==> src/rtl/bless_inject_ctrl.sv <==
// bless_inject_ctrl
//   Injection-side controller for a BLESS router node. Flits from the local
//   host are buffered in a small circular FIFO. The head flit is offered to
//   the router with its control word stamped with valid/gold/seq. The block
//   also drives the shared round-robin round and the golden-epoch rotation
//   that decides which node may inject one gold packet per owned epoch.
//
//   Control word layout (CTRL_W bits):
//     [0]                    valid_f
//     [1]                    gold_f
//     [2 +: SEQ_W]           seq_f
//     [CTRL_W-1:SEQ_W+2]     host-defined, passed through untouched
//
//   Ports
//     clk, rst_n          clock, asynchronous active-low reset
//     host_valid/ready    host push handshake (ready = FIFO not full)
//     host_control/data   host flit; valid/gold/seq bits of control ignored
//     host_last           flit closes its packet
//     slot_free           router can take a flit this cycle
//     inj_valid/control/data  head flit offered to the router
//     rr                  2-bit round-robin round
//     epoch_owner         node owning the current golden epoch
module bless_inject_ctrl #(
    parameter int  NODE_ID    = 0,
    parameter int  NUM_NODES  = 16,
    parameter int  EPOCH_LEN  = 64,
    parameter int  FIFO_DEPTH = 4,
    parameter int  DATA_W     = 64,
    parameter int  SEQ_W      = 4,
    parameter int  CTRL_W     = 16,
    localparam int OWN_W      = (NUM_NODES > 1) ? $clog2(NUM_NODES) : 1
) (
    input  logic              clk,
    input  logic              rst_n,
    input  logic              host_valid,
    output logic              host_ready,
    input  logic [CTRL_W-1:0] host_control,
    input  logic [DATA_W-1:0] host_data,
    input  logic              host_last,
    input  logic              slot_free,
    output logic              inj_valid,
    output logic [CTRL_W-1:0] inj_control,
    output logic [DATA_W-1:0] inj_data,
    output logic [1:0]        rr,
    output logic [OWN_W-1:0]  epoch_owner
);

    localparam int AW      = $clog2(FIFO_DEPTH);
    localparam int EW      = $clog2(EPOCH_LEN);
    localparam int VALID_B = 0;
    localparam int GOLD_B  = 1;
    localparam int SEQ_LSB = 2;

    typedef enum logic [1:0] {NORMAL, ARMED, SENDING, DONE} state_t;
    localparam state_t RESET_ST = (NODE_ID == 0) ? ARMED : NORMAL;

    // ---------------- FIFO ----------------
    logic [CTRL_W-1:0]     ctrl_mem [FIFO_DEPTH];
    logic [DATA_W-1:0]     data_mem [FIFO_DEPTH];
    logic [FIFO_DEPTH-1:0] last_mem;

    // Pointers carry one extra wrap bit to tell full from empty.
    logic [AW:0] wr_q, wr_d, rd_q, rd_d;
    logic        empty, full, push, inject;
    logic        head_last;
    logic [CTRL_W-1:0] head_ctrl;

    assign empty      = (wr_q == rd_q);
    assign full       = (wr_q[AW] != rd_q[AW]) && (wr_q[AW-1:0] == rd_q[AW-1:0]);
    assign host_ready = !full;
    assign push       = host_valid && !full;
    assign inj_valid  = !empty;
    assign inject     = !empty && slot_free;
    assign head_ctrl  = ctrl_mem[rd_q[AW-1:0]];
    assign head_last  = last_mem[rd_q[AW-1:0]];
    assign wr_d       = push   ? wr_q + 1'b1 : wr_q;
    assign rd_d       = inject ? rd_q + 1'b1 : rd_q;

    // Storage needs no reset: the pointers alone define what is valid.
    always_ff @(posedge clk) begin
        if (push) begin
            ctrl_mem[wr_q[AW-1:0]] <= host_control;
            data_mem[wr_q[AW-1:0]] <= host_data;
            last_mem[wr_q[AW-1:0]] <= host_last;
        end
    end

    // ---------------- counters ----------------
    logic [SEQ_W-1:0] seq_cnt_q, seq_cnt_d;
    logic [1:0]       rr_q, rr_d;
    logic [EW-1:0]    epoch_cnt_q, epoch_cnt_d;
    logic [OWN_W-1:0] owner_q, owner_d, owner_nxt;
    logic             wrap, own_next, own_now;

    assign wrap      = (epoch_cnt_q == EW'(EPOCH_LEN - 1));
    assign owner_nxt = (NUM_NODES == 1) ? '0 : owner_q + 1'b1;
    assign own_next  = (owner_nxt == OWN_W'(NODE_ID));
    assign own_now   = (owner_q == OWN_W'(NODE_ID));

    always_comb begin
        seq_cnt_d = seq_cnt_q;
        if (inject) begin
            if (head_last)       seq_cnt_d = '0;
            else if (!(&seq_cnt_q)) seq_cnt_d = seq_cnt_q + 1'b1;
        end
        rr_d        = rr_q + 2'd1;
        epoch_cnt_d = wrap ? '0 : epoch_cnt_q + 1'b1;
        owner_d     = wrap ? owner_nxt : owner_q;
    end

    // ---------------- gold FSM ----------------
    state_t state_q, state_d;
    logic   pend_q, pend_d;
    logic   gold;

    always_comb begin
        state_d = state_q;
        pend_d  = pend_q;
        gold    = 1'b0;
        case (state_q)
            ARMED:   gold = (seq_cnt_q == '0);
            SENDING: gold = 1'b1;
            default: gold = 1'b0;
        endcase
        // Injection transition is resolved first; a wrap in the same cycle
        // then acts on the resulting state.
        if (inject) begin
            case (state_q)
                ARMED: if (seq_cnt_q == '0) state_d = head_last ? DONE : SENDING;
                SENDING: if (head_last) begin
                    // A pended wrap already moved ownership: owner_q is the
                    // owner of the epoch we are now in.
                    state_d = pend_q ? (own_now ? ARMED : NORMAL) : DONE;
                    pend_d  = 1'b0;
                end
                default: ;
            endcase
        end
        if (wrap) begin
            if (state_d == SENDING) begin
                pend_d = 1'b1;   // never truncate a gold packet
            end else begin
                state_d = own_next ? ARMED : NORMAL;
                pend_d  = 1'b0;
            end
        end
    end

    // ---------------- outputs ----------------
    always_comb begin
        inj_control = '0;
        inj_data    = '0;
        if (!empty) begin
            inj_control                      = head_ctrl;
            inj_control[VALID_B]             = 1'b1;
            inj_control[GOLD_B]              = gold;
            inj_control[SEQ_LSB +: SEQ_W]    = seq_cnt_q;
            inj_data                         = data_mem[rd_q[AW-1:0]];
        end
    end

    assign rr          = rr_q;
    assign epoch_owner = owner_q;

    always_ff @(posedge clk or negedge rst_n) begin
        if (!rst_n) begin
            wr_q        <= '0;
            rd_q        <= '0;
            seq_cnt_q   <= '0;
            rr_q        <= '0;
            epoch_cnt_q <= '0;
            owner_q     <= '0;
            state_q     <= RESET_ST;
            pend_q      <= 1'b0;
        end else begin
            wr_q        <= wr_d;
            rd_q        <= rd_d;
            seq_cnt_q   <= seq_cnt_d;
            rr_q        <= rr_d;
            epoch_cnt_q <= epoch_cnt_d;
            owner_q     <= owner_d;
            state_q     <= state_d;
            pend_q      <= pend_d;
        end
    end

endmodule

==> config.mk <==
export PLATFORM = asap7
export DESIGN_NAME = bless_inject_ctrl
export DESIGN_NICKNAME = d
export VERILOG_FILES = /design/src/rtl/bless_inject_ctrl.sv
export SDC_FILE = /design/constraint.sdc
export NUM_CORES = 1
export LEC_CHECK = 0
export BUFFER_PORTS_ARGS = -buffer_cell BUFx4_ASAP7_75t_R
export CORE_MARGIN = 1.2
export CORE_UTILIZATION = 47
export CORNER = TC
export CTS_BUF_LIST = BUFx8_ASAP7_75t_R
export CTS_CLUSTER_SIZE = 12
export DETAILED_ROUTE_END_ITERATION = 7
export PLACE_DENSITY = 0.68
export SLEW_MARGIN = 10
export SYNTH_ARGS = -nofsm -noshare
export SYNTH_HDL_FRONTEND = slang
export SYNTH_SLANG_ARGS = --single-unit
==> constraint.sdc <==
# times in ps, capacitances in fF
create_clock -name clk -period 555 [get_ports clk]
set_clock_uncertainty 10 [all_clocks]
set_input_delay 27.75 -clock clk [delete_from_list [all_inputs] [get_ports clk]]
set_output_delay 27.75 -clock clk [all_outputs]
set_load 5 [all_outputs]
After elaboration in Yosys (flattened, before gate mapping)
Memory sizes are Yosys's and may differ from the RTL's. Cells that the tools add are included.

Mux-type cells: 28. $add $sub $neg: 6. Equality and inequality tests: 8. Magnitude comparators: 3. Reduce and logical (&&, ||, !) cells: 15.

Operators by type and width (number): $mux 64 (1); $mux 16 (1); $logic_not 4->1 (3); $mux 1 (12); $mux 2 (6); $add 4x1->4 const B (2); $mux 4 (2); $add 3x1->3 const B (2); $add 6x1->6 const B (1); $eq 6x6->1 const B (1); $lt 2x3->1 const B (2); $mux 6 (1); $reduce_bool 2->1 (3); $bwmux 4 (1); $eq 2x2->1 const B (2); $logic_and 1x1->1 (4); $pmux 2 s2 (1); $reduce_and 4->1 (1); $eq 3x3->1 (1); $reduce_and 3->1 (1); $add 2x1->2 const B (1); $bmux 1 s2 (1); $demux 1 s2 (1); $eq 2x1->1 const B (1); other kinds (7) (8).

Memory bits (writable): 320. Register bits: 29. Output and inout port bits: 88. Memories: 2.

Memory list: data_mem (depth 4, bits a word 64, rd ports 1, clocked after Yosys merged registers in 0, write ports 1, line 59) `logic [DATA_W-1:0] data_mem [FIFO_DEPTH];`; ctrl_mem (depth 4, bits a word 16, rd ports 1, clocked after Yosys merged registers in 0, write ports 1, line 58) `logic [CTRL_W-1:0] ctrl_mem [FIFO_DEPTH];`.

Longest topological paths before layout
Gate-level depths: netlist (run 1).

Depth in word-level cells: 9. Gate-level depth with buffers: 10. Gate-level depth less buffers: 6.

Worst setup path before layout (run 1)
Ideal clock, no wire load.

Kind: register to register. Start: register rd_q[1]. End: memory data_mem[0][36]. Slack: 230.0 ps. Setup time: 19.6 ps. Cell stages (with the launch flop): 10. Data arrival time: 295.3 ps. Path buffers: 3. Cell sequence: DFFASRHQNx1 -> XOR2x1 -> OR3x1 -> BUFx3 -> AND3x2 -> AND2x4 -> BUFx6f -> BUFx3 -> NOR2x1 -> AO21x1.

Longest elaborated chain between the ends: 6.

RTL lines: start: declaration (line 63) `logic [AW:0] wr_q, wr_d, rd_q, rd_d;`; start signal: assignment (line 177) `rd_q <= rd_d;`; $eq 2x2->1 (line 69) `assign full = (wr_q[AW] != rd_q[AW]) && (wr_q[AW-1:0] == rd_q[AW-1:0]);`; $logic_and 1x1->1 (line 69); $logic_not 1->1; named net host_ready (line 36) `output logic host_ready,`; $logic_and 1x1->1 (line 71) `assign push = host_valid && !full;`; $mux 1 (line 81) `if (push) begin`; $mux 1 (implied by the code) (line 83) `data_mem[wr_q[AW-1:0]] <= host_data;`; end: declaration (line 59).

The timed path passes the listed nets, and every way through them passes these cells.

Worst setup path after layout (run 1)
Start: register rd_q[0]. End: output port inj_data[24].

Longest elaborated chain between the ends: 2. Elaborated cells on any way between the ends: 3. Classes of those cells: eq/ne (1); mux (1); memory (1).

RTL lines: $mem_v2 4x64 or $eq 3x3->1 (tied branches); $mux 64 * (line 153) `if (!empty) begin`; end: declaration (line 43) `output logic [DATA_W-1:0] inj_data,`.

Mark *: on every way between the ends. The rest lies on a longest branch, timed or not.

==> results.toml, run 1 <==
[worst_setup_path]
cp-start-kind = "flip-flop"
required_ps = 517
cp-end-kind = "output pin"
path_max_fanout = 106
crit_type = "flip-flop to output pin"
critPathArrivalTime_ps = 525

[power]
p_leak_nw = 218
sequentialPowerShare = 0.329
p_per_area_nw_per_um2 = 18400
pwr-share-clk = 0.105
sw_frac_of_total = 0.375
p_switching_w = 0.00182
vdd_drop_max_mv = 7.90
p_comb_frac = 0.566
p_int_w = 0.00303

[sta]
slew_viol_final = 0
setup_viol = 8
min_period_over_period = 1.01
tightest_slew_ps = 268
fin_ws_ps = -7.88
max-slew-margin-rel = 0.162
fmax_ghz = 1.78
finalCriticalPeriod_ps = 563
final_hold_viol_count = 0

[logic_synthesis]
synth_cells = 1680
yosysSeqAreaShare = 0.450
avgSynthCellArea_um2 = 0.128
synthTopCellsByArea = "DFFHQNx1 (41%), AO21x1 (12%), NOR2x1 (12%)"
ys_async_sr_fraction = 0.0769
synth-seq-cells = 325
ys.flop_type = "DFFHQNx1"
synth_area_um2 = 215
yosysWarnings = 1
yosysTopAreaCell = "DFFHQNx1"
yosysUniqueCellTypes = 31
synth_top_area_frac = 0.406

[clock_network]
htreeDepth = 2
clk_latency_ps = 84
clock-sinks = 325
cts_tree = "built"
cts_root_buffer = "BUFx8"
cts-buffers-inserted = 41
post_cts_resized = 0
post-cts-setup-buffers = 0
cts_max_path_buffers = 3
path_clk_slew_ps = 15

[global_routing]
grt_pass1_vias = 14300
grt_max_degree = 265
overflow = 0
grt_usage = 0.0898
grt_pass1_wl_um = 6820

[layout]
fin_nets = 2210
seqCellArea_um2 = 97.0
drive_gt1_frac = 0.382
multi_input_area_um2 = 99.7
area_delta_synth_final_pct = 22.2
fin_area_um2 = 263
antenna_cells = 0
nFillCells = 2345

[floorplan]
row_count = 78
fp.dieH_um = 23.8
coreArea_um2 = 449
io_pins = 173
fp.dieW_um = 23.8
initial_utilization = 0.479
dieArea_um2 = 567

[run_status]
status = "finished with violations"
violations = "setup timing"

[placement]
dpl_worst_slack_ps = 144
place_area_um2 = 230
place_hpwl_um = 2420
portBuffers = 166
gp_congestion = 0.531

[drt]
ant_nets = 0
dr_wl_m3_um = 1990
wl_um = 4260
drc = 0
via_per_inst = 6.62
wl_m2_um = 1780
routed.top_layer = "M5"
wl_m4_um = 350
dr_total_vias = 15200
wire_per_inst_um = 1.85
drt-pass1-iter-count = 4
drtIter0Drc = 304

[worst_hold_path]
hold_path_class = "primary input to asynchronous set/reset pin"

[flow_run]
maxCapViolations = 0
critical path: stages, from the launching register on:
cell and delay [ps]:
DFFASRHQNx1 75, BUFx24 42, BUFx24 41, BUFx8 90, OA211x2 41, OA21x2 25
BUFx4 31
power by group through the flow:
stage	Clock (W)	Sequential (W)	Combinational [W]
2_1_floorplan	0	0.00159	0.00208
3_3_place_gp	0	0.00161	0.00255
3_5_place_dp	0	0.00161	0.00256
4_1_cts	0.000517	0.00159	0.00270
5_1_grt	0.000541	0.00161	0.00287
6_report	0.000511	0.00159	0.00274
placed cells by master (no fill, tap or decap), types with 5 or more instances in the layout:
cell | synthesis | final
OA21x2 | 80 | 80
AO21x1 | 301 | 301
XOR2x2 | 7 | 7
NOR2x1 | 299 | 299
BUFx4 | 0 | 166
OAI21x1 | 5 | 5
BUFx8 | 0 | 44
XNOR2x2 | 7 | 7
OR3x1 | 11 | 11
DFFHQNx1 | 300 | 300
BUFx6f | 18 | 11
NAND2x1 | 156 | 156
AND2x2 | 8 | 8
TIEHIx1 | 1 | 25
INVx2 | 0 | 5
INVx1 | 173 | 184
BUFx2 | 96 | 307
BUFx3 | 9 | 14
DFFASRHQNx1 | 25 | 25
OA211x2 | 149 | 149
Yosys cell counts (all sizes together), types with 6 or more instances:
master / count
XNOR2: 7
OR3: 11
BUF: 127
NAND2: 156
DFFASRHQN: 25
INV: 173
XOR2: 9
OA21: 80
DFFHQN: 300
OA211: 149
AND3: 6
AND2: 12
NOR2: 299
AO21: 301
final timing paths:
path                            depth (start not counted)           startpoint                         to  slack, ps
worst min-delay path                                    4                rst_n   seq_cnt_q[0]$_DFFE_PN0P_          4
min in group clk                                        4         host_data[1]   data_mem[2][1]$_DFFE_PP_          5
max in group asynchronous                               4                rst_n       state_q[0]$_DFF_PN1_        469
worst max register to register                          8  wr_q[1]$_DFFE_PN0P_  data_mem[1][30]$_DFFE_PP_        112
worst min register to register                          0      rr[0]$_DFF_PN0_            rr[0]$_DFF_PN0_         44
worst max-delay path                                    6  rd_q[0]$_DFFE_PN0P_               inj_data[24]         -8
sequential cells by signal, indices dropped and copies added, names as in the netlist:
| name | flops |
|---|---|
| ctrl_mem | 40 |
| data_mem | 256 |
| epoch_cnt_q | 6 |
| epoch_owner | 4 |
| last_mem | 4 |
| pend_q | 1 |
| rd_q | 3 |
| rr | 2 |
| seq_cnt_q | 4 |
| state_q | 2 |
| wr_q | 3 |
cell families after synthesis:
kind of cell           after synthesis  synth area share
XOR/XNOR                            16            0.0121
AO/OA/AOI/OAI                      542             0.248
other                                1          0.000203
buffers and inverters              300            0.0863
AND/OR/NAND/NOR                    496             0.203
flip-flops                         325             0.450
per-stage QoR:
stage	setup TNS [ps]	total power [W]	instances	util	hold slack [ps]
floorplan	0	0.00367	1704	-	-8.92
global placement	0	0.00416	1925	0.512	32.9
detailed placement	0	0.00417	1925	0.512	32.6
CTS	0	0.00481	2290	0.580	0.00717
global route	-119	0.00503	2300	0.585	0.660
finish	-54.7	0.00484	2300	0.585	3.69
repair_timing:
item                                    CTS  global route
endpoints found under the setup margin    0            28
hold endpoints to repair                332             8
hold buffers                            303             4
per-layer routing:
layer / vias to the layer above / GRT usage
M7: - / 0
M6: 0 / 0
M5: 0 / 0.0217
M4: 155 / 0.0256
M3: 662 / 0.178
M2: 8069 / 0.214
M1: 6349 / -
final cells by class:
class,instances,area share
repair buffers,505,0.170
inverters,173,0.0288
multi-input cells,1054,0.379
tie cells,25,0.00416
clock inverters,19,0.00377
clock buffers,43,0.0286
well taps,156,0.0173
flip-flops and latches,325,0.369
Power figures use the tool's default switching activity.
==> run 2: changes to the inputs <==
--- a/config.mk
+++ b/config.mk
@@ -5,6 +5,7 @@
 export SDC_FILE = /design/constraint.sdc
 export NUM_CORES = 1
 export LEC_CHECK = 0
+export ABC_AREA = 1
 export BUFFER_PORTS_ARGS = -buffer_cell BUFx4_ASAP7_75t_R
 export CORE_MARGIN = 1.2
 export CORE_UTILIZATION = 47
==> run 2 against run 1 <==
  * The flow now finishes without violations
  * Clock-buffer cell count is 8 higher
  * Critical path depth down 1
  * Largest power group unchanged
  * First-iteration DRC count shrank 29%
  * Sequential share of layout area grew 0.66 points
  * Global-route usage decreased by 0.27 points
  * Combinational power shrank 15%
  * Clock power rose by 11%
==> results.toml, run 2 <==
[worst_setup_path]
r2r-end = "data_mem[2][38]$_DFFE_PP_"
r2r_setup_slack_ps = 116
path_max_fanout = 65
required_ps = 517
cp_cell_sequence = "NOR2x1, BUFx3, AO22x1, OA21x2, BUFx4"
cp-start-kind = "flip-flop"
crit_type = "flip-flop to output pin"
slowest_delay_ps = 102
critPathArrivalTime_ps = 452
cp_num_buf_inv = 2
r2r_start = "rd_q[1]$_DFFE_PN0P_"
reg2regPathDepth = 8
cp_slowest_cell = "DFFASRHQNx1"
cp-end-kind = "output pin"
path_delay_family = "buffers and inverters"

[global_routing]
grt_max_degree = 81
grt_usage = 0.0872
overflow = 0
grt_pass1_wl_um = 6780
grt_pass1_vias = 13800

[layout]
drive_gt1_frac = 0.305
antenna_cells = 0
seqCellArea_um2 = 97.0
area_delta_synth_final_pct = 16.3
layout_commonest_cell = "NAND2x1"
multi_input_area_um2 = 105
fin_nets = 2031
nFillCells = 2401
largest_reg_flops = 256
layout_common_cells = "NAND2x1 (313), DFFHQNx1 (300), OAI21x1 (236), INVx1 (193), BUFx2 (179)"
fin_area_um2 = 258

[placement]
place_hpwl_um = 2540
gp_congestion = 0.520
portBuffers = 166
place_area_um2 = 235

[drt]
ant_nets = 0
drtIter0Drc = 216
dr_total_vias = 14500
wire_per_inst_um = 1.96
via_per_inst = 6.80
drt-pass1-iter-count = 4
wl_um = 4180
drc = 0

[sta]
fmax_ghz = 2.04
final_hold_viol_count = 0
min_period_over_period = 0.882
finalCriticalPeriod_ps = 489
setup_viol = 0
timing.hold.ws_ps = 5.36
slew_viol_final = 0
rsz0062_at_grt = "no"
max-slew-margin-rel = 0.180
final.setup.tns_ps = 0
tightest_slew_ps = 263

[floorplan]
fp.dieW_um = 24.1
io_pins = 173
initial_utilization = 0.481
row_count = 79
dieArea_um2 = 583
fp.dieH_um = 24.1
coreArea_um2 = 462

[worst_hold_path]
hold_end = "data_mem[0][24]$_DFFE_PP_"
hp-start = "host_data[24]"
hold_path_class = "primary input to flip-flop"
worstHoldPathCells = 5

[power]
pwr-share-clk = 0.127
p_comb_frac = 0.522
p_switching_w = 0.00178
sw_frac_of_total = 0.398
p_per_area_nw_per_um2 = 17300
power_w = 0.00448
p_int_w = 0.00269
vdd_drop_max_mv = 9.80
sequentialPowerShare = 0.351
p_leak_nw = 216

[logic_synthesis]
synth_common_cells = "NAND2x1 (313), DFFHQNx1 (300), OAI21x1 (236)"
yosysTopAreaCell = "DFFHQNx1"
synthTopCellsByArea = "DFFHQNx1 (39%), OAI21x1 (12%), NAND2x1 (12%)"
synth_cells = 1629
avgSynthCellArea_um2 = 0.136
synth_area_um2 = 222
synth_most_common_cell = "NAND2x1"
ys_async_sr_fraction = 0.0769
synth_top_area_frac = 0.394
yosysSeqAreaShare = 0.436
yosysUniqueCellTypes = 26
yosysWarnings = 1
ys.flop_type = "DFFHQNx1"
synth-seq-cells = 325

[clock_network]
cts_tree = "built"
cts_max_path_buffers = 3
clock-sinks = 325
cts_root_buffer = "BUFx8"
clk_latency_ps = 84
path_clk_slew_ps = 15
htreeDepth = 2
cts-buffers-inserted = 42

[run_status]
status = "complete, no violations"

[flow_run]
maxCapViolations = 0
run 2: changes by cell type after synthesis, moves of 8 or more:
cell     before  now
AO21x1      301   81
AO22x1        1   74
AOI21x1       3   81
BUFx12f       1   10
BUFx2        96   56
BUFx3         9   29
NAND2x1     156  313
NOR2x1      299   27
OA211x2     149    0
OA21x2       80  153
OAI21x1       5  236
OR3x1        11    3
run 2: worst max-delay path by stage:
stage                               endpoint                 from  cells past startpoint  slack (ps)
CTS                             inj_data[53]  rd_q[1]$_DFFE_PN0P_                      5          63
global route                    inj_data[53]  rd_q[1]$_DFFE_PN0P_                      5          42
global placement    data_mem[2][2]$_DFFE_PP_  rd_q[1]$_DFFE_PN0P_                      7         131
finish                          inj_data[53]  rd_q[1]$_DFFE_PN0P_                      5          66
detailed placement  data_mem[2][3]$_DFFE_PP_  rd_q[1]$_DFFE_PN0P_                      7         128
floorplan                     inj_control[7]  wr_q[1]$_DFFE_PN0P_                      7         231
run 2: logic make-up (layout without fill, tap and decap cells):
| group | Yosys count | in the layout | share of synthesized area |
|---|---|---|---|
| AO/OA/AOI/OAI | 625 | 625 | 0.312 |
| AND/OR/NAND/NOR | 367 | 367 | 0.148 |
| flip-flops | 325 | 325 | 0.436 |
| buffers and inverters | 295 | 618 | 0.0917 |
| XOR/XNOR | 16 | 16 | 0.0116 |
| other | 1 | 25 | 0.000197 |
run 2: through the flow:
step | utilization | cells | worst slack [ps]
2_1_floorplan | - | 1653 | 231
5_1_grt | 0.559 | 2134 | 42.2
4_1_cts | 0.557 | 2122 | 62.8
3_5_place_dp | 0.509 | 1881 | 128
6_report | 0.559 | 2134 | 65.7
3_3_place_gp | 0.509 | 1881 | 131
run 2: area by class of cell:
type	count	share of cell area
multi-input cells	1008	0.406
clock buffers	51	0.0345
tie cells	25	0.00423
repair buffers	368	0.128
well taps	158	0.0178
inverters	176	0.0300
flip-flops and latches	325	0.375
clock inverters	23	0.00429
run 2: power groups by stage:
stage | combinational (W) | clock [W] | sequential [W]
after floorplan | 0.00188 | 0 | 0.00157
after global placement | 0.00232 | 0 | 0.00159
after detailed placement | 0.00233 | 0 | 0.00160
after CTS | 0.00236 | 0.000576 | 0.00157
after global routing | 0.00246 | 0.000602 | 0.00159
final | 0.00234 | 0.000567 | 0.00157
run 2: worst min-delay path, cell delays in order:
cell,delay [ps]
BUFx2,15
BUFx4,24
BUFx2,23
NAND2x1,14
OAI21x1,8
run 2: repair_timing:
action / CTS / global route
hold buffers: 167 / 12
resized for setup: 0 / 0
setup buffers: 0 / 0
endpoints found under the hold margin: 331 / 23
run 2: layer usage:
layer / wire length (um) / track usage / up-vias
M6: 0 / 0 / 0
M1: - / - / 5943
M3: 2010 / 0.176 / 611
M4: 327 / 0.0230 / 133
M2: 1700 / 0.202 / 7819
M7: 0 / 0 / -
M5: 147 / 0.0252 / 0
==> run 3: changes to the inputs <==
--- a/config.mk
+++ b/config.mk
@@ -8,12 +8,11 @@
 export ABC_AREA = 1
 export BUFFER_PORTS_ARGS = -buffer_cell BUFx4_ASAP7_75t_R
 export CORE_MARGIN = 1.2
-export CORE_UTILIZATION = 47
+export CORE_UTILIZATION = 40
 export CORNER = TC
 export CTS_BUF_LIST = BUFx8_ASAP7_75t_R
 export CTS_CLUSTER_SIZE = 12
 export DETAILED_ROUTE_END_ITERATION = 7
-export PLACE_DENSITY = 0.68
 export SLEW_MARGIN = 10
 export SYNTH_ARGS = -nofsm -noshare
 export SYNTH_HDL_FRONTEND = slang
==> run 3 against run 2 <==
  * First-iteration DRC count fell by 13%
  * Sequential cell count did not move
  * Non-clock buffer count down 5
  * Clock power rose by 5.5%
  * Sequential share of layout area shrank 0.14 points
  * Combinational power barely moved
  * Largest cell class unchanged
==> results.toml, run 3 (synthesis gave the netlist of run 2 again) <==
[floorplan]
row_count = 86
io_pins = 173
fp.dieW_um = 26.0
dieArea_um2 = 674
coreArea_um2 = 545
initial_utilization = 0.407
fp.dieH_um = 26.0

[sta]
slew_viol_final = 0
final_hold_viol_count = 0
max-slew-margin-rel = 0.349
fmax_ghz = 1.99
setup_viol = 0
finalCriticalPeriod_ps = 503
min_period_over_period = 0.906
final.setup.tns_ps = 0
tightest_slew_ps = 208
rsz0062_at_grt = "no"

[drt]
drtIter0Drc = 187
ant_nets = 0
drc = 0
via_per_inst = 6.79
wire_per_inst_um = 2.03
wl_um = 4350
drt-pass1-iter-count = 2
dr_total_vias = 14500

[layout]
post-route-util = 0.475
layout_commonest_cell = "NAND2x1"
antenna_cells = 0
layout_common_cells = "NAND2x1 (313), DFFHQNx1 (300), OAI21x1 (236), INVx1 (182), BUFx2 (178)"
largest_reg_flops = 256
fin_area_um2 = 259
area_delta_synth_final_pct = 16.7
fin_nets = 2026
drive_gt1_frac = 0.308

[clock_network]
clock-sinks = 325
post_cts_resized = 0
cts-buffers-inserted = 42
cts_root_buffer = "BUFx8"
cts_tree = "built"
htreeDepth = 2
cts_max_path_buffers = 3
clk_latency_ps = 85
path_clk_slew_ps = 15

[worst_setup_path]
crit_type = "flip-flop to output pin"
crit_cells = 7
critPathArrivalTime_ps = 465
cp-endpoint = "inj_data[34]"
path_max_fanout = 31
cp_slowest_cell = "DFFASRHQNx1"
r2r_start = "rd_q[1]$_DFFE_PN0P_"
r2r-end = "data_mem[1][23]$_DFFE_PP_"
reg2regPathDepth = 8
required_ps = 517
cp_cell_sequence = "XNOR2x1, NAND2x2, NOR2x1, INVx2, BUFx6f, OA21x2, BUFx4"
crit_start = "rd_q[1]$_DFFE_PN0P_"
r2r_setup_slack_ps = 133
cp_num_buf_inv = 3
cp-end-kind = "output pin"
path_delay_family = "buffers and inverters"
cp-start-kind = "flip-flop"
slowest_delay_ps = 100

[global_routing]
overflow = 0
grt_usage = 0.0782
grt_pass1_wl_um = 6930
grt_max_degree = 91
grt_pass1_vias = 13900

[placement]
portBuffers = 166
gp_congestion = 0.530
place_hpwl_um = 2570
place_area_um2 = 236

[run_status]
status = "complete, no violations"

[worst_hold_path]
hold_path_class = "primary input to flip-flop"
worstHoldPathCells = 5

[power]
p_per_area_nw_per_um2 = 17400
vdd_drop_max_mv = 4.27
p_leak_nw = 218

[flow_run]
maxCapViolations = 0
run 3: worst min path at each step:
stage	to	from	slack (ps)
finish	ctrl_mem[2][15]$_DFFE_PP_	host_control[15]	5
global route	data_mem[3][31]$_DFFE_PP_	host_data[31]	0.5
CTS	data_mem[0][62]$_DFFE_PP_	host_data[62]	0.03
detailed placement	rr[1]$_DFF_PN0_	rst_n	32
global placement	rr[1]$_DFF_PN0_	rst_n	32
floorplan	state_q[0]$_DFF_PN1_	rst_n	-9
run 3: through the flow:
stage          instances  setup WS [ps]  hold WS [ps]  total power (W)
2_1_floorplan       1653            231         -8.92          0.00345
3_3_place_gp        1891            128          31.9          0.00393
3_5_place_dp        1891            125          31.8          0.00394
4_1_cts             2136           40.3        0.0295          0.00456
5_1_grt             2141           27.8         0.456          0.00469
6_report            2141           51.9          4.60          0.00451
run 3: tightest hold or removal path: stages:
cell and delay, ps:
BUFx2 15, BUFx4 24, BUFx2 23, NAND2x1 15, OAI21x1 8
run 3: area by class of cell:
type,count,area [um2]
Multi-Input combinational cell,1008,105
Inverter,176,7.76
Clock buffer,56,9.80
Timing Repair Buffer,363,33.0
Sequential cell,325,97.0
Fill cell,2769,286
Tap cell,172,5.02
Tie cell,25,1.09
Clock inverter,16,0.816
run 3: report_power, final:
group,switching (W),internal (W)
Combinational,0.00128,0.00107
Clock,0.000253,0.000345
Sequential,0.000261,0.00131
Total,0.00179,0.00272
run 3: timing repair:
action	in CTS	in global routing
hold buffers	173	5
setup buffers	0	0
hold endpoints to repair	331	7
run 3: layer usage:
metal	wire length [um]	vias to the layer above	global-route usage
M1	-	5930	-
M2	1770	7958	0.178
M3	2140	510	0.162
M4	309	133	0.0207
M5	133	0	0.0191
M6	0	0	0
M7	0	-	0
